===== config.mk =====
export PLATFORM = ihp-sg13g2
export DESIGN_NAME = court_bounce
export DESIGN_NICKNAME = d
export VERILOG_FILES = /design/src/rtl/court_pkg.sv /design/src/rtl/bounce_reflect.sv /design/src/rtl/court_bounce.sv
export SDC_FILE = /design/constraint.sdc
export NUM_CORES = 1
export LEC_CHECK = 0
export BUFFER_PORTS_ARGS = -buffer_cell sg13g2_buf_2
export CORE_MARGIN = 24
export CORE_UTILIZATION = 45
export CTS_CLUSTER_DIAMETER = 50
export DETAILED_ROUTE_END_ITERATION = 12
export GPL_TIMING_DRIVEN = 1
export PLACE_DENSITY = 0.76
export SLEW_MARGIN = 10
export SYNTH_ARGS = -nofsm -noshare
export SYNTH_HDL_FRONTEND = slang
export SYNTH_HIERARCHICAL = 1
export SYNTH_SLANG_ARGS = --single-unit
export TNS_END_PERCENT = 30

===== constraint.sdc =====
create_clock -name clk -period 1.4 [get_ports clk]
set_clock_uncertainty 0.1 [all_clocks]
set_input_delay 0.07 -clock clk [delete_from_list [all_inputs] [get_ports clk]]
set_output_delay 0.07 -clock clk [all_outputs]
set_load 0.02 [all_outputs]

===== src/rtl/court_pkg.sv =====
// rtl/court_pkg.sv - shared constants and encodings for the court bounce resolver
// Purpose: default court geometry, net_case encodings, hit_mask bit indices and
//          reflect direction codes shared by court_bounce and bounce_reflect.
// Ports:   none (package).
package court_pkg;

  localparam int POS_W_D      = 11;
  localparam int VEL_W_D      = 10;
  localparam int X_MIN_D      = 38;
  localparam int X_MAX_D      = 592;
  localparam int Y_MIN_D      = 38;
  localparam int NET_L_D      = 285;
  localparam int NET_R_D      = 335;
  localparam int NET_EDGE_D   = 10;
  localparam int NET_TOP_D    = 270;
  localparam int MIN_SPEED_D  = 10;
  localparam int KICK_SPEED_D = 20;
  localparam int COOLDOWN_D   = 4;

  typedef enum logic [1:0] {
    NC_NONE  = 2'd0,
    NC_LEFT  = 2'd1,
    NC_RIGHT = 2'd2,
    NC_TOP   = 2'd3
  } net_case_e;

  localparam int HIT_LEFT  = 0;
  localparam int HIT_RIGHT = 1;
  localparam int HIT_CEIL  = 2;
  localparam int HIT_NET   = 3;

  // Reflect direction: DIR_POS forces motion toward +axis, DIR_NEG toward -axis.
  localparam logic DIR_POS = 1'b0;
  localparam logic DIR_NEG = 1'b1;

endpackage


===== src/rtl/bounce_reflect.sv =====
// rtl/bounce_reflect.sv - combinational single-axis velocity reflection
// Purpose: reflects a signed velocity toward the direction selected by dir.
//          Slow velocities (|v| <= MIN_SPEED) are replaced by a KICK_SPEED kick;
//          negating the most-negative value saturates to the maximum positive.
// Ports:   v     in  VEL_W  signed velocity
//          dir   in  1      DIR_POS (rpos) or DIR_NEG (rneg)
//          v_out out VEL_W  reflected velocity
module bounce_reflect
  import court_pkg::*;
#(
  parameter int VEL_W      = VEL_W_D,
  parameter int MIN_SPEED  = MIN_SPEED_D,
  parameter int KICK_SPEED = KICK_SPEED_D
) (
  input  logic [VEL_W-1:0] v,
  input  logic             dir,
  output logic [VEL_W-1:0] v_out
);

  localparam logic signed [VEL_W-1:0] MIN_P    = VEL_W'(MIN_SPEED);
  localparam logic signed [VEL_W-1:0] MIN_N    = VEL_W'(-MIN_SPEED);
  localparam logic signed [VEL_W-1:0] KICK_P   = VEL_W'(KICK_SPEED);
  localparam logic signed [VEL_W-1:0] KICK_N   = VEL_W'(-KICK_SPEED);
  localparam logic signed [VEL_W-1:0] V_MOST_N = {1'b1, {(VEL_W-1){1'b0}}};
  localparam logic signed [VEL_W-1:0] V_MAX_P  = {1'b0, {(VEL_W-1){1'b1}}};

  logic signed [VEL_W-1:0] vs;
  logic signed [VEL_W-1:0] neg_v;
  logic                    slow;

  assign vs    = $signed(v);
  // Two's complement negation of the most-negative value wraps; clamp instead.
  assign neg_v = (vs == V_MOST_N) ? V_MAX_P : -vs;
  assign slow  = (vs >= MIN_N) && (vs <= MIN_P);

  always_comb begin
    v_out = v;
    if (dir == DIR_POS) begin
      if (slow)            v_out = KICK_P;
      else if (vs < MIN_N) v_out = neg_v;
    end else begin
      if (slow)            v_out = KICK_N;
      else if (vs > MIN_P) v_out = neg_v;
    end
  end

endmodule


===== src/rtl/court_bounce.sv =====
// rtl/court_bounce.sv - wall, ceiling and net collision resolver for the ball
// Purpose: decodes contact zones from the ball position, reflects the velocity
//          with a minimum-speed kick, applies per-axis re-bounce cooldown and
//          registers the result behind a valid/ready handshake (latency 1).
// Ports:   clk, rst                      clock, synchronous active-high reset
//          in_valid/in_ready             input handshake
//          ball_pos_x/y, ball_v_x/y      signed ball state
//          out_valid/out_ready           output handshake
//          new_ball_v_x/y                resolved velocity
//          hit_mask                      {net,ceiling,right,left} applied contacts
//          net_case                      0 none, 1 left face, 2 right face, 3 top
module court_bounce
  import court_pkg::*;
#(
  parameter int POS_W      = POS_W_D,
  parameter int VEL_W      = VEL_W_D,
  parameter int X_MIN      = X_MIN_D,
  parameter int X_MAX      = X_MAX_D,
  parameter int Y_MIN      = Y_MIN_D,
  parameter int NET_L      = NET_L_D,
  parameter int NET_R      = NET_R_D,
  parameter int NET_EDGE   = NET_EDGE_D,
  parameter int NET_TOP    = NET_TOP_D,
  parameter int MIN_SPEED  = MIN_SPEED_D,
  parameter int KICK_SPEED = KICK_SPEED_D,
  parameter int COOLDOWN   = COOLDOWN_D
) (
  input  logic             clk,
  input  logic             rst,
  input  logic             in_valid,
  output logic             in_ready,
  input  logic [POS_W-1:0] ball_pos_x,
  input  logic [POS_W-1:0] ball_pos_y,
  input  logic [VEL_W-1:0] ball_v_x,
  input  logic [VEL_W-1:0] ball_v_y,
  output logic             out_valid,
  input  logic             out_ready,
  output logic [VEL_W-1:0] new_ball_v_x,
  output logic [VEL_W-1:0] new_ball_v_y,
  output logic [3:0]       hit_mask,
  output logic [1:0]       net_case
);

  localparam int CW = (COOLDOWN > 0) ? $clog2(COOLDOWN + 1) : 1;
  localparam logic [CW-1:0] COOL_LD = CW'(COOLDOWN);

  localparam logic signed [POS_W-1:0] X_MIN_S   = POS_W'(X_MIN);
  localparam logic signed [POS_W-1:0] X_MAX_S   = POS_W'(X_MAX);
  localparam logic signed [POS_W-1:0] Y_MIN_S   = POS_W'(Y_MIN);
  localparam logic signed [POS_W-1:0] NET_L_S   = POS_W'(NET_L);
  localparam logic signed [POS_W-1:0] NET_R_S   = POS_W'(NET_R);
  localparam logic signed [POS_W-1:0] NET_LI_S  = POS_W'(NET_L + NET_EDGE);
  localparam logic signed [POS_W-1:0] NET_RI_S  = POS_W'(NET_R - NET_EDGE);
  localparam logic signed [POS_W-1:0] NET_TOP_S = POS_W'(NET_TOP);

  logic signed [POS_W-1:0] px, py;
  logic hit_left, hit_right, wall_x, net_zone_y, face_l, face_r;
  logic hit_ceil, net_top, x_contact, y_contact;
  logic x_live, y_live, x_apply, y_apply, accept;
  logic dir_x, dir_y;
  logic [VEL_W-1:0] rx, ry, nvx, nvy;
  logic [3:0]       hm_d;
  net_case_e        nc_d;
  logic [CW-1:0]    cool_x, cool_y, cool_x_d, cool_y_d;

  assign px = $signed(ball_pos_x);
  assign py = $signed(ball_pos_y);

  // Zone decode, first match wins on x: walls shadow the net faces.
  assign hit_left   = (px <= X_MIN_S);
  assign hit_right  = !hit_left && (px >= X_MAX_S);
  assign wall_x     = hit_left || hit_right;
  assign net_zone_y = (py >= NET_TOP_S);
  assign face_l     = !wall_x && net_zone_y && (px >= NET_L_S) && (px <= NET_LI_S);
  assign face_r     = !wall_x && net_zone_y && !face_l && (px >= NET_RI_S) && (px <= NET_R_S);
  assign hit_ceil   = (py <= Y_MIN_S);
  assign net_top    = !hit_ceil && !wall_x && !face_l && !face_r && net_zone_y &&
                      (px > NET_LI_S) && (px < NET_RI_S);
  assign x_contact  = wall_x || face_l || face_r;
  assign y_contact  = hit_ceil || net_top;

  // A non-zero cooldown masks contact on that axis entirely.
  assign x_live  = (cool_x == '0);
  assign y_live  = (cool_y == '0);
  assign x_apply = x_contact && x_live;
  assign y_apply = y_contact && y_live;

  assign dir_x = (hit_left || face_r) ? DIR_POS : DIR_NEG;
  assign dir_y = hit_ceil ? DIR_POS : DIR_NEG;

  bounce_reflect #(.VEL_W(VEL_W), .MIN_SPEED(MIN_SPEED), .KICK_SPEED(KICK_SPEED)) u_reflect_x (
    .v     (ball_v_x),
    .dir   (dir_x),
    .v_out (rx)
  );

  bounce_reflect #(.VEL_W(VEL_W), .MIN_SPEED(MIN_SPEED), .KICK_SPEED(KICK_SPEED)) u_reflect_y (
    .v     (ball_v_y),
    .dir   (dir_y),
    .v_out (ry)
  );

  assign nvx = x_apply ? rx : ball_v_x;
  assign nvy = y_apply ? ry : ball_v_y;

  always_comb begin
    hm_d           = '0;
    hm_d[HIT_LEFT]  = hit_left && x_live;
    hm_d[HIT_RIGHT] = hit_right && x_live;
    hm_d[HIT_CEIL]  = hit_ceil && y_live;
    hm_d[HIT_NET]   = ((face_l || face_r) && x_live) || (net_top && y_live);
  end

  always_comb begin
    nc_d = NC_NONE;
    if (face_l && x_live)       nc_d = NC_LEFT;
    else if (face_r && x_live)  nc_d = NC_RIGHT;
    else if (net_top && y_live) nc_d = NC_TOP;
  end

  always_comb begin
    cool_x_d = '0;
    cool_y_d = '0;
    if (!x_live)      cool_x_d = cool_x - CW'(1);
    else if (x_apply) cool_x_d = COOL_LD;
    if (!y_live)      cool_y_d = cool_y - CW'(1);
    else if (y_apply) cool_y_d = COOL_LD;
  end

  assign in_ready = !out_valid || out_ready;
  assign accept   = in_valid && in_ready;

  always_ff @(posedge clk) begin
    if (rst) begin
      out_valid    <= 1'b0;
      new_ball_v_x <= '0;
      new_ball_v_y <= '0;
      hit_mask     <= '0;
      net_case     <= '0;
      cool_x       <= '0;
      cool_y       <= '0;
    end else if (accept) begin
      out_valid    <= 1'b1;
      new_ball_v_x <= nvx;
      new_ball_v_y <= nvy;
      hit_mask     <= hm_d;
      net_case     <= nc_d;
      cool_x       <= cool_x_d;
      cool_y       <= cool_y_d;
    end else if (out_ready) begin
      out_valid <= 1'b0;
    end
  end

endmodule


===== ihp-sg13g2_excerpts/config.mk =====
# From ihp-sg13g2/config.mk (excerpt)
# A value set with ?= is a default, which the design's own settings replace.
export DONT_USE_CELLS += \
sg13g2_lgcp_1 \
sg13g2_sighold \
sg13g2_slgcp_1 \
sg13g2_dfrbp_2
export IO_PLACER_V ?= Metal2
export IO_PLACER_H ?= Metal3
export CORE_MARGIN ?= 17.5
export PLACE_DENSITY ?= 0.65
export MIN_ROUTING_LAYER    ?= Metal2
export MAX_ROUTING_LAYER    ?= Metal5

===== ihp-sg13g2_excerpts/tech.lef =====
# From ihp-sg13g2/lef/sg13g2_tech.lef (excerpt)
LAYER Metal1
  TYPE ROUTING ;
  DIRECTION HORIZONTAL ;
  PITCH 0.42 ;
  WIDTH 0.16 ;
END Metal1
LAYER Metal2
  TYPE ROUTING ;
  DIRECTION VERTICAL ;
  PITCH 0.48 ;
  WIDTH 0.20 ;
END Metal2
LAYER Metal3
  TYPE ROUTING ;
  DIRECTION HORIZONTAL ;
  PITCH 0.42 ;
  WIDTH 0.20 ;
END Metal3
LAYER Metal4
  TYPE ROUTING ;
  DIRECTION VERTICAL ;
  PITCH 0.48 ;
  WIDTH 0.20 ;
END Metal4
LAYER Metal5
  TYPE ROUTING ;
  DIRECTION HORIZONTAL ;
  PITCH 0.42 ;
  WIDTH 0.20 ;
END Metal5
# From ihp-sg13g2/lef/sg13g2_stdcell.lef (excerpt)
SITE CoreSite
  CLASS CORE ;
  SIZE 0.48 BY 3.78 ;
END CoreSite

===== ihp-sg13g2_excerpts/setRC.tcl =====
# From ihp-sg13g2/setRC.tcl (excerpt)
# Resistance in kohm and capacitance in pF, per um of wire. Final timing uses extracted values instead.
set_layer_rc -layer Metal2 -resistance 2.53519E-03 -capacitance 1.69121E-04
set_layer_rc -layer Metal3 -resistance 1.54329E-03 -capacitance 1.82832E-04
set_layer_rc -layer Metal4 -resistance 6.31424E-04 -capacitance 1.66454E-04
set_layer_rc -layer Metal5 -resistance 6.84051E-04 -capacitance 8.57431E-05
set_wire_rc -signal -resistance 2.07259E-03 -capacitance 1.73072E-04
set_wire_rc -clock -resistance 2.48603E-03 -capacitance 1.44812E-04

===== ihp-sg13g2_excerpts/cells.lib =====
/* Parts of the Liberty data used for synthesis and timing (excerpt, values as in the source). It
   holds, for a selection of cell families, the type with the most instances after synthesis of the
   first run. It also covers part of the worst setup path after layout of the first run. Some of
   that path's arcs have their delay table, in full. Everything else is left out. */
/* ihp-sg13g2/lib/sg13g2_stdcell_typ_1p20V_25C.lib */
library (sg13g2_stdcell_typ_1p20V_25C) {
  delay_model : table_lookup;
  capacitive_load_unit (1,pf);
  leakage_power_unit : "1pW";
  time_unit : "1ns";
  voltage_unit : "1V";
  nom_temperature : 25;
  nom_voltage : 1.2;
  operating_conditions (sg13g2_stdcell_typ_1p20V_25C) {
    process : 1;
    temperature : 25;
    voltage : 1.2;
  }
  lu_table_template (TIMING_DELAY_7x7ds1) {
    variable_1 : input_net_transition;
    variable_2 : total_output_net_capacitance;
  }
  cell (sg13g2_a21oi_1) {
    area : 9.072;
    cell_leakage_power : 114.477;
    pin (Y) {
      direction : "output";
      function : "!((A1*A2)+B1)";
      timing () {
        related_pin : "A2";
        timing_sense : negative_unate;
        timing_type : combinational;
        cell_rise (TIMING_DELAY_7x7ds1) {
          index_1 ("0.0186, 0.0966, 0.174, 0.3294, 0.6408, 1.263, 2.5074");
          index_2 ("0.001, 0.0234, 0.039, 0.0648, 0.108, 0.18, 0.3");
          values ( \
            "0.0549455, 0.186451, 0.276798, 0.42621, 0.675843, 1.09195, 1.7847", \
            "0.0831245, 0.219637, 0.310125, 0.459486, 0.709508, 1.12567, 1.81979", \
            "0.100136, 0.247476, 0.338835, 0.488364, 0.738427, 1.15533, 1.84734", \
            "0.12236, 0.296557, 0.393826, 0.546295, 0.796906, 1.21322, 1.90683", \
            "0.149599, 0.375366, 0.487611, 0.654506, 0.914106, 1.33362, 2.02739", \
            "0.180584, 0.486707, 0.627909, 0.826543, 1.11728, 1.56075, 2.26428", \
            "0.221985, 0.635455, 0.826465, 1.08257, 1.43728, 1.94731, 2.70578" \
          );
        }
      }
    }
    pin (A1) {
      direction : "input";
      capacitance : 0.00301392;
      rise_capacitance : 0.00298592;
      fall_capacitance : 0.00304192;
    }
    pin (A2) {
      direction : "input";
      capacitance : 0.00304949;
      rise_capacitance : 0.00309582;
      fall_capacitance : 0.00300316;
    }
    pin (B1) {
      direction : "input";
      capacitance : 0.00287829;
      rise_capacitance : 0.0029488;
      fall_capacitance : 0.00280779;
    }
  }
  cell (sg13g2_dfrbpq_1) {
    area : 48.9888;
    cell_leakage_power : 510.516;
    pin (Q) {
      direction : "output";
      function : "IQ";
    }
    pin (CLK) {
      direction : "input";
      capacitance : 0.00276968;
      rise_capacitance : 0.00296935;
      fall_capacitance : 0.00253673;
    }
    pin (D) {
      direction : "input";
      capacitance : 0.00141962;
      rise_capacitance : 0.00140953;
      fall_capacitance : 0.00142972;
    }
    pin (RESET_B) {
      direction : "input";
      capacitance : 0.00508666;
      rise_capacitance : 0.00509659;
      fall_capacitance : 0.00507838;
    }
    ff (IQ,IQN) {
      clear : "RESET_B'";
      clocked_on : "CLK";
      next_state : "D";
    }
  }
  cell (sg13g2_dlygate4sd3_1) {
    area : 16.3296;
    pin (X) {
      direction : "output";
      function : "A";
      timing () {
        related_pin : "A";
        timing_sense : positive_unate;
        timing_type : combinational;
        cell_fall (TIMING_DELAY_7x7ds1) {
          index_1 ("0.0186, 0.0966, 0.174, 0.3294, 0.6408, 1.263, 2.5074");
          index_2 ("0.001, 0.0234, 0.039, 0.0648, 0.108, 0.18, 0.3");
          values ( \
            "0.35893, 0.437052, 0.476526, 0.536837, 0.634141, 0.794506, 1.061", \
            "0.402075, 0.480173, 0.51913, 0.579847, 0.677245, 0.837373, 1.10383", \
            "0.438218, 0.516379, 0.555918, 0.616099, 0.71346, 0.873871, 1.14025", \
            "0.499116, 0.577275, 0.61644, 0.677031, 0.774362, 0.93469, 1.20117", \
            "0.593103, 0.671387, 0.710501, 0.770994, 0.868489, 1.02876, 1.29527", \
            "0.727564, 0.805561, 0.84478, 0.905353, 1.00285, 1.16316, 1.42966", \
            "0.90967, 0.988401, 1.02775, 1.08858, 1.18601, 1.34632, 1.61288" \
          );
        }
      }
    }
    pin (A) {
      direction : "input";
      capacitance : 0.00150175;
      rise_capacitance : 0.00148316;
      fall_capacitance : 0.00152035;
    }
  }
  cell (sg13g2_nand2b_1) {
    area : 9.072;
    cell_leakage_power : 128.618;
    pin (Y) {
      direction : "output";
      function : "!(!A_N*B)";
    }
    pin (A_N) {
      direction : "input";
      capacitance : 0.00224218;
      rise_capacitance : 0.0022721;
      fall_capacitance : 0.00221226;
    }
    pin (B) {
      direction : "input";
      capacitance : 0.00302537;
      rise_capacitance : 0.00314371;
      fall_capacitance : 0.00290704;
    }
  }
  cell (sg13g2_nor2_1) {
    area : 7.2576;
    cell_leakage_power : 82.9235;
    pin (Y) {
      direction : "output";
      function : "!(A+B)";
    }
    pin (A) {
      direction : "input";
      capacitance : 0.00304068;
      rise_capacitance : 0.00301218;
      fall_capacitance : 0.00306918;
    }
    pin (B) {
      direction : "input";
      capacitance : 0.00291906;
      rise_capacitance : 0.00299277;
      fall_capacitance : 0.00284534;
    }
  }
  cell (sg13g2_o21ai_1) {
    area : 9.072;
    cell_leakage_power : 126.64;
    pin (Y) {
      direction : "output";
      function : "!((A1+A2)*B1)";
    }
    pin (A1) {
      direction : "input";
      capacitance : 0.00337155;
      rise_capacitance : 0.00346418;
      fall_capacitance : 0.00327892;
    }
    pin (A2) {
      direction : "input";
      capacitance : 0.0033406;
      rise_capacitance : 0.00352754;
      fall_capacitance : 0.00315366;
    }
    pin (B1) {
      direction : "input";
      capacitance : 0.00320963;
      rise_capacitance : 0.00329962;
      fall_capacitance : 0.00311964;
    }
  }
  cell (sg13g2_or3_2) {
    area : 14.5152;
    pin (X) {
      direction : "output";
      function : "(A+B+C)";
      timing () {
        related_pin : "C";
        timing_sense : positive_unate;
        timing_type : combinational;
        cell_fall (TIMING_DELAY_7x7ds1) {
          index_1 ("0.0186, 0.0966, 0.174, 0.3294, 0.6408, 1.263, 2.5074");
          index_2 ("0.001, 0.0468, 0.078, 0.1296, 0.216, 0.36, 0.6");
          values ( \
            "0.14715, 0.238257, 0.279294, 0.340483, 0.438591, 0.598889, 0.86539", \
            "0.176926, 0.267841, 0.309214, 0.370601, 0.46869, 0.629068, 0.895195", \
            "0.204113, 0.29589, 0.336976, 0.398735, 0.496968, 0.657509, 0.925375", \
            "0.248011, 0.342316, 0.383738, 0.445965, 0.544819, 0.705832, 0.972236", \
            "0.312144, 0.412089, 0.45431, 0.516736, 0.615186, 0.776284, 1.04263", \
            "0.394661, 0.50913, 0.552469, 0.617019, 0.712587, 0.872706, 1.13856", \
            "0.506949, 0.639821, 0.688314, 0.752884, 0.856087, 1.0158, 1.28081" \
          );
        }
      }
    }
    pin (A) {
      direction : "input";
      capacitance : 0.00258569;
      rise_capacitance : 0.00259398;
      fall_capacitance : 0.00257739;
    }
    pin (B) {
      direction : "input";
      capacitance : 0.00252154;
      rise_capacitance : 0.00255633;
      fall_capacitance : 0.00248675;
    }
    pin (C) {
      direction : "input";
      capacitance : 0.00239671;
      rise_capacitance : 0.002495;
      fall_capacitance : 0.00229842;
    }
  }
}

* Use of the excerpt's cells after synthesis of the first run
** Instances and area
- a21oi_1 :: count 60, total area 544.3 sq um
- o21ai_1 :: count 54, total area 489.9 sq um
- nor2_1 :: count 39, total area 283.0 sq um
- nand2b_1 :: count 34, total area 308.4 sq um
- dfrbpq_1 :: count 33, total area 1616.6 sq um
- or3_2 :: count 4, total area 58.1 sq um
- types not in the excerpt (28) :: count 204, total area 2204.2 sq um
- total :: count 428, total area 5504.6 sq um

* Cell delays on the worst setup path of the routed design of the first run
With extracted wires. A load is pins plus wire; the timer also models wire resistance, so a delay can differ from the table's value at that load.
** Launch
- Kind :: input to register
- Input arrival :: 0.0700 ns
** Arcs
- dlygate4sd3_1 :: arc A->X, edge in and out fall->fall, input wire delay 0.0000 ns, input slew 0.0001 ns, fanout 1, output load 0.0042 pF, arc delay 0.3598 ns, arrival at the output 0.4298 ns
- buf_4 :: arc A->X, edge in and out fall->fall, input wire delay 0.0000 ns, input slew 0.0402 ns, fanout 8, output load 0.0390 pF, arc delay 0.0989 ns, arrival at the output 0.5287 ns
- nand2b_2 :: arc A_N->Y, edge in and out fall->fall, input wire delay 0.0008 ns, input slew 0.0436 ns, fanout 5, output load 0.0194 pF, arc delay 0.1381 ns, arrival at the output 0.6676 ns
- buf_1 :: arc A->X, edge in and out fall->fall, input wire delay 0.0001 ns, input slew 0.0781 ns, fanout 1, output load 0.0060 pF, arc delay 0.0902 ns, arrival at the output 0.7580 ns
- or3_2 :: arc C->X, edge in and out fall->fall, input wire delay 0.0001 ns, input slew 0.0295 ns, fanout 3, output load 0.0139 pF, arc delay 0.1770 ns, arrival at the output 0.9350 ns
- nand2b_1 :: arc B->Y, edge in and out fall->rise, input wire delay 0.0001 ns, input slew 0.0564 ns, fanout 1, output load 0.0060 pF, arc delay 0.0550 ns, arrival at the output 0.9902 ns
- a21o_1 :: arc A2->X, edge in and out rise->rise, input wire delay 0.0001 ns, input slew 0.0444 ns, fanout 1, output load 0.0041 pF, arc delay 0.1054 ns, arrival at the output 1.0957 ns
- a21o_1 :: arc A2->X, edge in and out rise->rise, input wire delay 0.0000 ns, input slew 0.0324 ns, fanout 1, output load 0.0067 pF, arc delay 0.1085 ns, arrival at the output 1.2042 ns
- a21oi_2 :: arc A1->Y, edge in and out rise->fall, input wire delay 0.0000 ns, input slew 0.0430 ns, fanout 1, output load 0.0043 pF, arc delay 0.0520 ns, arrival at the output 1.2563 ns
- a21oi_1 :: arc A2->Y, edge in and out fall->rise, input wire delay 0.0000 ns, input slew 0.0511 ns, fanout 1, output load 0.0027 pF, arc delay 0.0767 ns, arrival at the output 1.3330 ns
** End of the path
- Arrival time :: 1.3330 ns
- Required time :: 1.3972 ns
- Path slack :: 0.0641 ns

==> results.md, run 1 <==
- Syn Inst Count: 428
- Mux contribution to synthesized area: 0.0402
- Row count: 28
- Yosys Warn Count: 5
- Synth area leaders: dfrbpq_1 (29%), a21oi_1 (9.9%), o21ai_1 (8.9%)
- Final wirelength: 12500 um
- Top post-synthesis cells by count: a21oi_1 (60), o21ai_1 (54), nor2_1 (39), nand2b_1 (34), dfrbpq_1 (33)
- Required @ worst endpoint: 1.40 ns
- Most frequent cell after synthesis: a21oi_1
- Clock slew at reported path FFs: 0.04 ns
- CP max-delay cell: dlygate4sd3_1
- Total congestion overflow: 0
- Largest family of logic cells by synthesized area: compound AO/OA/AOI/OAI gates
- Sequential-to-total area share from yosys stat: 0.294
- Peak supply drop: between 0.002 and 0.003 V
- Area Overhead vs Synth: 30.2%
- Post-DP HPWL: 10300 um
- Crit-path max cell delay: 0.36 ns
- Final Cell Area: just over 7000 um^2
- Largest net degree at the start of global routing: 9
- Worst-Skew Late Latency: ~0.22 ns
- Power Dens Cells: ~360 nW/um^2
- I/O Buffers: 73
- Placed cell count: 595
- Root Buffer: buf_4
- Seq cells post-synth: 33
- Area leader, netlist: dfrbpq_1
- Drt wl/cell: 20.0 um
- RSZ-0062 raised after global routing: yes
- Simple-gate area share of the yosys netlist: 0.284
- Worst setup margin: 0.0641 ns
- Lkg Pwr: 315 nW
- Cell mode on critical path: a21o_1
- Tcrit/Tclk final: 0.954
- Worst Path Arrival: 1.33 ns
- Final hold violations: 0
- Clock buffer count from CTS: 9
- FMAX: 749 MHz
- CP max FO: 8
- GRT Overall Usage: 0.0666
- DRC viols: 0
- IO Pins: 74
- Die X: around 160 um
- ANT cells: 0
- Post-synth design cell area: about 5500 um^2
- First-pass iteration count of the detailed router: 5
- Crit. End Element: flip-flop
- Final Power: roughly 2.6 mW
- Initial Utilization: 0.471
- Routed Antenna Nets: 0
- 1st-iter DRT viols: 283
- Crit path kind: primary input to flip-flop
- Post-synth top area share: 0.294
- Mean Syn Cell Area: 12.9 um^2
- Finished Layout Cells: 625
- Xor and xnor fraction of the mapped netlist area: 0.00264
- CP startpoint kind: primary input
- Core area: 11700 um^2
- Fillers: 679
- TritonCTS clock tree: built
- Multi-input gate area: 3430 um^2
- Clk sinks: 33
- Die height: 159 um
- Actual slew at the worst max-slew pin: 0.255 ns
- Tmin final: 1.34 ns
- Status: finished, final reports clean
- Hold WC Path Type: primary input to flip-flop
- Max-fanout violation count: 0
- Number of global-route vias before repair: 3460
- Most used DFF post-synth: dfrbpq_1
- Tapcells: 0
- Routed vias: 3502
- Nets: 666
- Complex-gate fraction of the synthesized area: 0.292
- Die ar.: 25200 um^2
- H-Tree Depth: 3
- Share of layout cells above drive strength 1: 0.197
- Dpl cell area: 6800 um^2
- Post-Place Worst Slack: -0.118 ns
- R2R setup slack: 0.10 ns
- Max Slew Vio Count: 0
- Worst slew margin: 0.898
- CTS Buffer Depth: 2
- Vias per Instance: 5.60
- Final Wtd Congestion: 0.536
- Final setup fails: 0
- Initial antenna violation count: 0
- First-pass GRT wire length: 20400 um
- Yosys cell types: 34
- CP cell instances: dlygate4sd3_1, buf_4, nand2b_2, buf_1, or3_2, nand2b_1, a21o_1, a21o_1, a21oi_2, a21oi_1
- Max Cap Viol: 0
- Reg area: 1620 um^2
sequential cells by signal, summed over array words and instances (netlist names):
signal and flops:
cool_x 3, out_valid 1, hit_mask 4, new_ball_v_y 10
cool_y 3, net_case 2, new_ball_v_x 10
area by class of cell:
| type | instances | area share |
|---|---|---|
| clock buffers | 9 | 0.0182 |
| clock inverters | 7 | 0.00532 |
| inverters | 30 | 0.0228 |
| multi-input cells | 338 | 0.478 |
| flip-flops and latches | 33 | 0.226 |
| tie cells | 33 | 0.0334 |
| repair buffers | 175 | 0.217 |
path summary, 6_finish.rpt:
| kind | start | end | depth (start not counted) |
|---|---|---|---|
| hold reg to reg | net_case[0] | net_case[0] | 2 |
| hold / removal | ball_v_y[9] | new_ball_v_y[9] | 4 |
| setup reg to reg | cool_x[1] | new_ball_v_x[0] | 9 |
| setup / recovery | ball_v_x[8] | new_ball_v_x[2] | 10 |
layout by cell type (no fill, tap or decap), types with 10 or more instances in the layout:
cell type and count:
a21o_1 13, a21oi_1 59, a21oi_2 13, a221oi_1 11, buf_1 80, buf_2 82
buf_4 12, dfrbpq_1 33, inv_1 37, mux2_1 10, nand2_1 17, nand2b_1 33
nor2_1 38, nor2b_1 10, nor3_1 15, o21ai_1 54, tiehi 33
routing by layer:
| metal | part of all wire | GRT usage | wire, um | up-vias |
|---|---|---|---|---|
| Metal1 | - | - | - | 1895 |
| Metal2 | 0.53 | 0.170 | 6690 | 1511 |
| Metal3 | 0.43 | 0.104 | 5380 | 93 |
| Metal4 | 0.035 | 0 | 435 | 3 |
| Metal5 | 0.00080 | 0 | 10 | - |
where the power goes:
group	switching, mW	internal (mW)	total (mW)
Combinational	0.362	0.320	0.682
Sequential	0.0285	1.36	1.39
Clock	0.237	0.250	0.487
Total	0.627	1.93	2.56
stage by stage:
step                 util  TNS [ns]  hold WS [ns]
floorplan               -   -0.0834        0.0287
global placement    0.582    -0.874         0.146
detailed placement  0.582     -1.13         0.149
CTS                 0.606         0        0.0498
global route        0.613    -0.211        0.0446
finish              0.613         0        0.0681
critical path: cells and delay by family:
family / cells / cell delay [ns]
AO/OA/AOI/OAI: 4 / 0.35
buffers and inverters: 3 / 0.55
AND/OR/NAND/NOR: 3 / 0.38
cells by family after synthesis:
group / after synthesis
AND/OR/NAND/NOR: 168
AO/OA/AOI/OAI: 157
buffers and inverters: 56
flip-flops: 33
multiplexers: 12
XOR/XNOR: 1
other: 1
timing repair:
| item | in CTS | in global routing |
|---|---|---|
| hold buffers | 7 | 0 |
| setup buffers | 0 | 7 |
| hold endpoints to repair | 10 | 0 |
| resized for setup | 0 | 7 |
| setup endpoints to repair | 0 | 5 |
Power figures use the tool's default switching activity.
==> inputs of run 2 (changes only) <==
--- a/config.mk
+++ b/config.mk
@@ -11,7 +11,10 @@
 export CTS_CLUSTER_DIAMETER = 50
 export DETAILED_ROUTE_END_ITERATION = 12
 export GPL_TIMING_DRIVEN = 1
+export MAX_ROUTING_LAYER = Metal4
 export PLACE_DENSITY = 0.76
+export REMOVE_ABC_BUFFERS = 1
+export SETUP_SLACK_MARGIN = 0.1
 export SLEW_MARGIN = 10
 export SYNTH_ARGS = -nofsm -noshare
 export SYNTH_HDL_FRONTEND = slang
==> run 2 against run 1 <==
Against the previous run: maximum frequency is 4.1% higher; final area up 3.6%; hold slack improved by 0.00074 ns; worst setup slack improved by 0.052 ns; critical path depth rose by 2; clock power rose by 2%; core utilization rose by 2.2 points; total power grew 3.3%.
==> results.md, run 2 (synthesis gave the netlist of run 1 again) <==
- Reg-to-Reg Start: cool_x[2]
- Tapcells: 0 (unchanged)
- RSZ-0062 raised after global routing: yes
- Power Dens Cells: 356 nW/um^2 (-0.31%)
- WL Metal4: 625 um (+44%)
- Critical path depth: 12 (+2)
- Root Buffer: buf_4
- Initial antenna violation count: 0 (unchanged)
- Clk sinks: 33 (unchanged)
- Crit-path max cell delay: 0.19 ns (-0.17 ns)
- Largest net degree at the start of global routing: 9 (unchanged)
- Total congestion overflow: 0 (unchanged)
- Worst r2r path cells: 9 (unchanged)
- Hold WC Path Type: primary input to flip-flop
- CP cell instances: buf_2, nor3_1, and3_1, nor3_2, nor2b_2, a21oi_2, buf_8, mux2_2, a21o_1, a21o_1, a21oi_2, a21oi_2
- Max Slew Vio Count: 0 (unchanged)
- Initial Utilization: 0.471 (unchanged)
- Actual slew at the worst max-slew pin: 0.232 ns (-0.0230 ns)
- CP startpoint kind: primary input
- Die X: 159 um (unchanged)
- Number of global-route vias before repair: 3581 (+3.5%)
- Worst slew margin: 0.908 (+0.00917)
- FMAX: 779 MHz (+4.1%)
- Required @ worst endpoint: 1.40 ns (about the same)
- Commonest non-fill, non-tap cells in the layout: buf_2 (84), buf_1 (82), o21ai_1 (54)
- Reg area: 1620 um^2 (+0.34%)
- Delay-heaviest family, CP: compound AO/OA/AOI/OAI gates
- Most common cell after layout, fill and taps aside: buf_2
- Worst setup margin: 0.116 ns (+0.0521 ns)
- Max Cap Viol: 0 (unchanged)
- Core area: 11700 um^2 (unchanged)
- Share of layout cells above drive strength 1: 0.233 (+0.0363)
- I/O Buffers: 73 (unchanged)
- Lkg Pwr: 305 nW (-3.0%)
- DRC viols: 0 (unchanged)
- Final hold violations: 0 (unchanged)
- ANT cells: 0 (unchanged)
- Crit path capture: new_ball_v_x[2]
- CP max-delay cell: mux2_2
- R2R setup slack: 0.16 ns (+0.06 ns)
- Cell mode on critical path: a21oi_2
- IO Pins: 74 (unchanged)
- Final Cell Area: 7420 um^2 (+3.6%)
- TritonCTS clock tree: built
- Crit. End Element: flip-flop
- Peak supply drop: 0.00484 V (+81%)
- Drt wl/cell: 21.3 um (+6.3%)
- Crit. Startpoint: ball_pos_y[4]
- H-Tree Depth: 3 (unchanged)
- Routed Antenna Nets: 0 (unchanged)
- Area Overhead vs Synth: 34.9%
- Clock slew at reported path FFs: 0.04 ns (about the same)
- CP max FO: 6 (-2)
- GRT Overall Usage: 0.0979 (+0.0313)
- Worst Path Arrival: 1.29 ns (-0.04 ns)
- Row count: 28 (unchanged)
- Multi-input gate area: 3490 um^2 (+2.0%)
- Max-fanout violation count: 0 (unchanged)
- Worst-Skew Late Latency: 0.22 ns (about the same)
- Post-Place Worst Slack: -0.172 ns (-0.0538 ns)
- Post-DP HPWL: 10700 um (+3.2%)
- Final Wtd Congestion: 0.681 (+27%)
- Tmin final: 1.28 ns (-0.0521 ns)
- CTS Buffer Depth: 2 (unchanged)
- Status: finished, final reports clean
- Die ar.: 25200 um^2 (unchanged)
- Vias per Instance: 5.81 (+3.7%)
- Routed vias: 3689 (+5.3%)
- 1st-iter DRT viols: 325 (+15%)
- Fillers: 649 (-4.4%)
- Largest regs: new_ball_v_x x10, new_ball_v_y x10, hit_mask x4
- Clock buffer count from CTS: 9 (unchanged)
- First-pass iteration count of the detailed router: 4 (-1)
- Wl on Metal2: 7380 um (+10%)
- Tcrit/Tclk final: 0.917 (-0.0372)
- Nets: 676 (+1.5%)
- Buffers and inverters on the worst path: 2 (-1)
- Crit path kind: primary input to flip-flop
- First-pass GRT wire length: 21600 um (+5.8%)
- Die height: 159 um (unchanged)
- Metal3 wire length: 5500 um (+2.4%)
- Final setup fails: 0 (unchanged)
- Dpl cell area: 6830 um^2 (+0.53%)
- Final wirelength: 13500 um (+8.0%)
- Reg-to-Reg End: new_ball_v_x[5]
## run 2: timing repair
| action | in CTS | in global routing |
|---|---|---|
| setup endpoints to repair | 8 | 24 |
| setup buffers | 6 | 10 |
| endpoints found under the hold margin | 9 | 0 |
| hold buffers | 7 | 0 |
| pin swaps | 1 | 25 |
| gates resized for setup | 3 | 32 |
## run 2: through the flow
stage,utilization,hold slack (ns),instances,total power [mW],TNS [ns]
floorplan,-,0.0227,434,1.77,-4.20
global placement,0.585,0.142,596,2.05,-1.27
detailed placement,0.585,0.136,596,2.08,-1.83
CTS,0.614,0.0411,625,2.60,0
global route,0.635,0.0628,635,2.78,0
finish,0.635,0.0688,635,2.64,0
## run 2: worst min-delay path by stage
stage | start | end | cells past startpoint
after detailed placement | rst | cool_y[1] | 2
after global placement | rst | cool_y[1] | 2
after global routing | ball_v_x[5] | new_ball_v_x[5] | 4
after floorplan | rst | cool_x[1] | 1
after CTS | ball_v_x[5] | new_ball_v_x[5] | 4
final | ball_v_x[5] | new_ball_v_x[5] | 4
## run 2: routing by layer
| metal | part of all wire | track usage |
|---|---|---|
| Metal5 | 0 | - |
| Metal4 | 0.046 | 0.00158 |
| Metal3 | 0.41 | 0.103 |
| Metal2 | 0.55 | 0.187 |
## run 2: power by group
part	total [mW]	switching [mW]	internal, mW
registers	1.39	0.0285	1.36
logic	0.755	0.393	0.363
clock network	0.497	0.246	0.250
total	2.64	0.667	1.98
## run 2: worst register-to-register path, stage by stage, from the launching register on
cell,delay (ns)
dfrbpq_2,0.19
nor2_2,0.08
nand2b_2,0.09
a21oi_2,0.07
nand3b_1,0.14
nand3b_1,0.10
buf_8,0.10
buf_1,0.08
a21oi_1,0.07
a21oi_1,0.08
## run 2: final cells by class
cell class / instances / area share
Clock buffer: 9 / 0.0176
Clock inverter: 7 / 0.00513
Inverter: 30 / 0.0220
Multi-Input combinational cell: 338 / 0.471
Sequential cell: 33 / 0.218
Tie cell: 33 / 0.0323
Timing Repair Buffer: 185 / 0.234
==> inputs of run 3 (changes only) <==
--- a/config.mk
+++ b/config.mk
@@ -7,12 +7,12 @@
 export LEC_CHECK = 0
 export BUFFER_PORTS_ARGS = -buffer_cell sg13g2_buf_2
 export CORE_MARGIN = 24
-export CORE_UTILIZATION = 45
+export CORE_UTILIZATION = 51
 export CTS_CLUSTER_DIAMETER = 50
 export DETAILED_ROUTE_END_ITERATION = 12
 export GPL_TIMING_DRIVEN = 1
 export MAX_ROUTING_LAYER = Metal4
-export PLACE_DENSITY = 0.76
+export PLACE_DENSITY = 0.84
 export REMOVE_ABC_BUFFERS = 1
 export SETUP_SLACK_MARGIN = 0.1
 export SLEW_MARGIN = 10
==> run 3 against run 2 <==
Against the previous run: total power is essentially flat; via count is 2.1% higher; sequential power hardly changed; critical path type unchanged; sequential share of layout area rose by 0.051 points; first-iteration DRC count up 14%; hold slack got worse by 0.053 ns; routed wire length increased by 1.9%; non-clock buffer count fell by 7.
==> results.md, run 3 (synthesis gave the netlist of run 1 again) <==
- Vias per Instance: 6.00 (+3.3%)
- Core area: 10200 um^2 (-13%)
- Required @ worst endpoint: 1.40 ns (about the same)
- Placed cell count: 593 (-0.50%)
- Final setup fails: 0 (unchanged)
- Max-fanout violation count: 0 (unchanged)
- Sw power: 0.666 mW (-0.17%)
- H-Tree Depth: 3 (unchanged)
- Clk pwr share: 0.186 (-0.002)
- Final hold violations: 0 (unchanged)
- 1st-iter DRT viols: 371 (+14%)
- TritonCTS clock tree: built
- RSZ-0062 raised after global routing: yes
- Crit path kind: primary input to flip-flop
- Largest regs: new_ball_v_x x10, new_ball_v_y x10, hit_mask x4
- Clock slew at reported path FFs: 0.04 ns (about the same)
- Tmin final: 1.29 ns (+0.00346 ns)
- Final wirelength: 13800 um (+1.9%)
- Nets: 669 (-1.0%)
- First-pass iteration count of the detailed router: 5 (+1)
- Tapcells: 0 (unchanged)
- Metal3 Use GR: 0.108 (+0.00417)
- Most common cell after layout, fill and taps aside: buf_1
- GRT Overall Usage: 0.108 (+0.00996)
- Post-DP HPWL: 10600 um (-0.31%)
- Internal: 1.98 mW (about the same)
- Crit. End Element: flip-flop
- CTS Buffer Depth: 2 (unchanged)
- Worst Hold Path EP: out_valid
- Die X: 152 um (-4.2%)
- Clock buffer count from CTS: 9 (unchanged)
- Die ar.: 23100 um^2 (-8.3%)
- Largest net degree at the start of global routing: 9 (unchanged)
- Commonest non-fill, non-tap cells in the layout: buf_1 (83), buf_2 (77), o21ai_1 (54)
- Initial antenna violation count: 0 (unchanged)
- CP cell instances: buf_16, o21ai_1, nand3_1, a22oi_1, nor2b_1, a21oi_2, buf_8, buf_1, nor2_2, buf_1, a221oi_1, nor2b_1, a21oi_1, a21oi_1
- Worst Hold Slack: 0.0154 ns (-0.0534 ns)
- Number of global-route vias before repair: 3604 (+0.64%)
- Drt wl/cell: 21.9 um (+3.1%)
- Max Slew Vio Count: 0 (unchanged)
- Reg-to-Reg End: new_ball_v_x[2]
- Total congestion overflow: 0 (unchanged)
- Initial Utilization: 0.540 (+0.0691)
- Share of layout cells above drive strength 1: 0.220 (-0.0133)
- Clk sinks: 33 (unchanged)
- Peak supply drop: 0.00419 V (-13%)
- I/O Buffers: 73 (unchanged)
- Die height: 152 um (-4.2%)
- Worst slew margin: 0.903 (-0.00418)
- First-pass GRT wire length: 21500 um (-0.30%)
- Final Wtd Congestion: 0.669 (-1.8%)
- Crit-path max cell delay: 0.15 ns (-0.04 ns)
- CP max-delay cell: a221oi_1
- Finished Layout Cells: 628 (-1.1%)
- Hold WC Path Type: primary input to flip-flop
- ANT cells: 0 (unchanged)
- Sequential cell fraction of total power: 0.526 (about the same)
- GR Util Metal4: 0.00116 (-0.000415)
- Actual slew at the worst max-slew pin: 0.242 ns (+0.0105 ns)
- Max Cap Viol: 0 (unchanged)
- GRT busiest layer: Metal2
- Power Dens Cells: 357 nW/um^2 (+0.35%)
- R2R setup slack: 0.18 ns (+0.02 ns)
- Area Overhead vs Synth: 34.4%
- Worst hold stages: 3 (-1)
- DRC viols: 0 (unchanged)
- Root Buffer: buf_4
- Reg-to-Reg Start: cool_x[0]
- Worst-Skew Late Latency: 0.22 ns (about the same)
- CP max FO: 5 (-1)
- Worst r2r path cells: 8 (-1)
- Routed Antenna Nets: 0 (unchanged)
- Row count: 26 (-7.1%)
- Tcrit/Tclk final: 0.919 (+0.00247)
- IO Pins: 74 (unchanged)
- Min-delay src: out_ready
- Combinational share of power: 0.287 (about the same)
- Status: finished, final reports clean
- Setup TNS: 0 ns (unchanged)
- Lkg Pwr: 224 nW (-26%)
- Worst Path Arrival: 1.29 ns (about the same)
- Metal2 global-route usage: 0.215 (+0.0278)
- FMAX: 777 MHz (-0.27%)
- Routed vias: 3767 (+2.1%)
- Sw Share: 0.252 (-0.000428)
- CP startpoint kind: primary input
## run 3: cell types whose count changed in the layout (fill, tap and decap cells not counted), moves of 2 or more
cell and change:
buf_16 +2, nand2_1 +2, buf_2 -7, nand2_2 -2, buf_8 -2
## run 3: worst max path at each step
stage,from,endpoint,slack [ns],depth (start not counted)
floorplan,ball_pos_x[1],new_ball_v_x[2],-0.34,10
global placement,ball_pos_x[1],new_ball_v_x[2],-0.10,12
detailed placement,ball_pos_x[1],new_ball_v_x[2],-0.19,12
CTS,ball_pos_x[1],new_ball_v_y[3],0.11,11
global route,ball_pos_x[5],new_ball_v_x[6],0.04,14
finish,ball_pos_x[0],new_ball_v_x[6],0.11,14
## run 3: power groups by stage
stage	Clock [mW]	Combinational [mW]	Sequential [mW]
after floorplan	0	0.333	1.43
after global routing	0.552	0.833	1.40
final	0.492	0.760	1.39
after CTS	0.508	0.701	1.39
after detailed placement	0	0.682	1.40
after global placement	0	0.657	1.40
## run 3: worst max-delay path, delay by kind of cell
family	cells	cell delay, ns
AOI/OAI and AO/OA	6	0.63
buffers and inverters	4	0.32
and+or+nand+nor	4	0.28
## run 3: per-layer routing
metal | vias up | wire length [um] | share of wire
Metal1 | 1904 | - | -
Metal2 | 1699 | 7410 | 0.54
Metal3 | 164 | 5510 | 0.40
Metal4 | 0 | 851 | 0.062
Metal5 | - | 0 | 0
## run 3: timing repair
action | CTS | global route
gates resized for setup | 1 | 27
hold buffers | 7 | 0
setup endpoints to repair | 8 | 20
hold endpoints to repair | 11 | 0
pin swaps | 1 | 21
setup buffers | 2 | 10
## run 3: final cells by class
class,instances,area [um^2]
clock buffers,9,131
clock inverters,7,38.1
fillers,482,2790
multi-input cells,338,3500
inverters,30,163
flip-flops and latches,33,1620
repair buffers,178,1710
tie cells,33,240
## run 3: metrics by stage
step                utilization  setup WS, ns  instance area (um^2)  total power [mW]
finish                    0.726         0.113                  7400              2.64
global route              0.726        0.0362                  7400              2.78
CTS                       0.701         0.108                  7150              2.60
detailed placement        0.672        -0.192                  6840              2.09
global placement          0.672        -0.101                  6840              2.06
floorplan                     -        -0.340                  5430              1.77
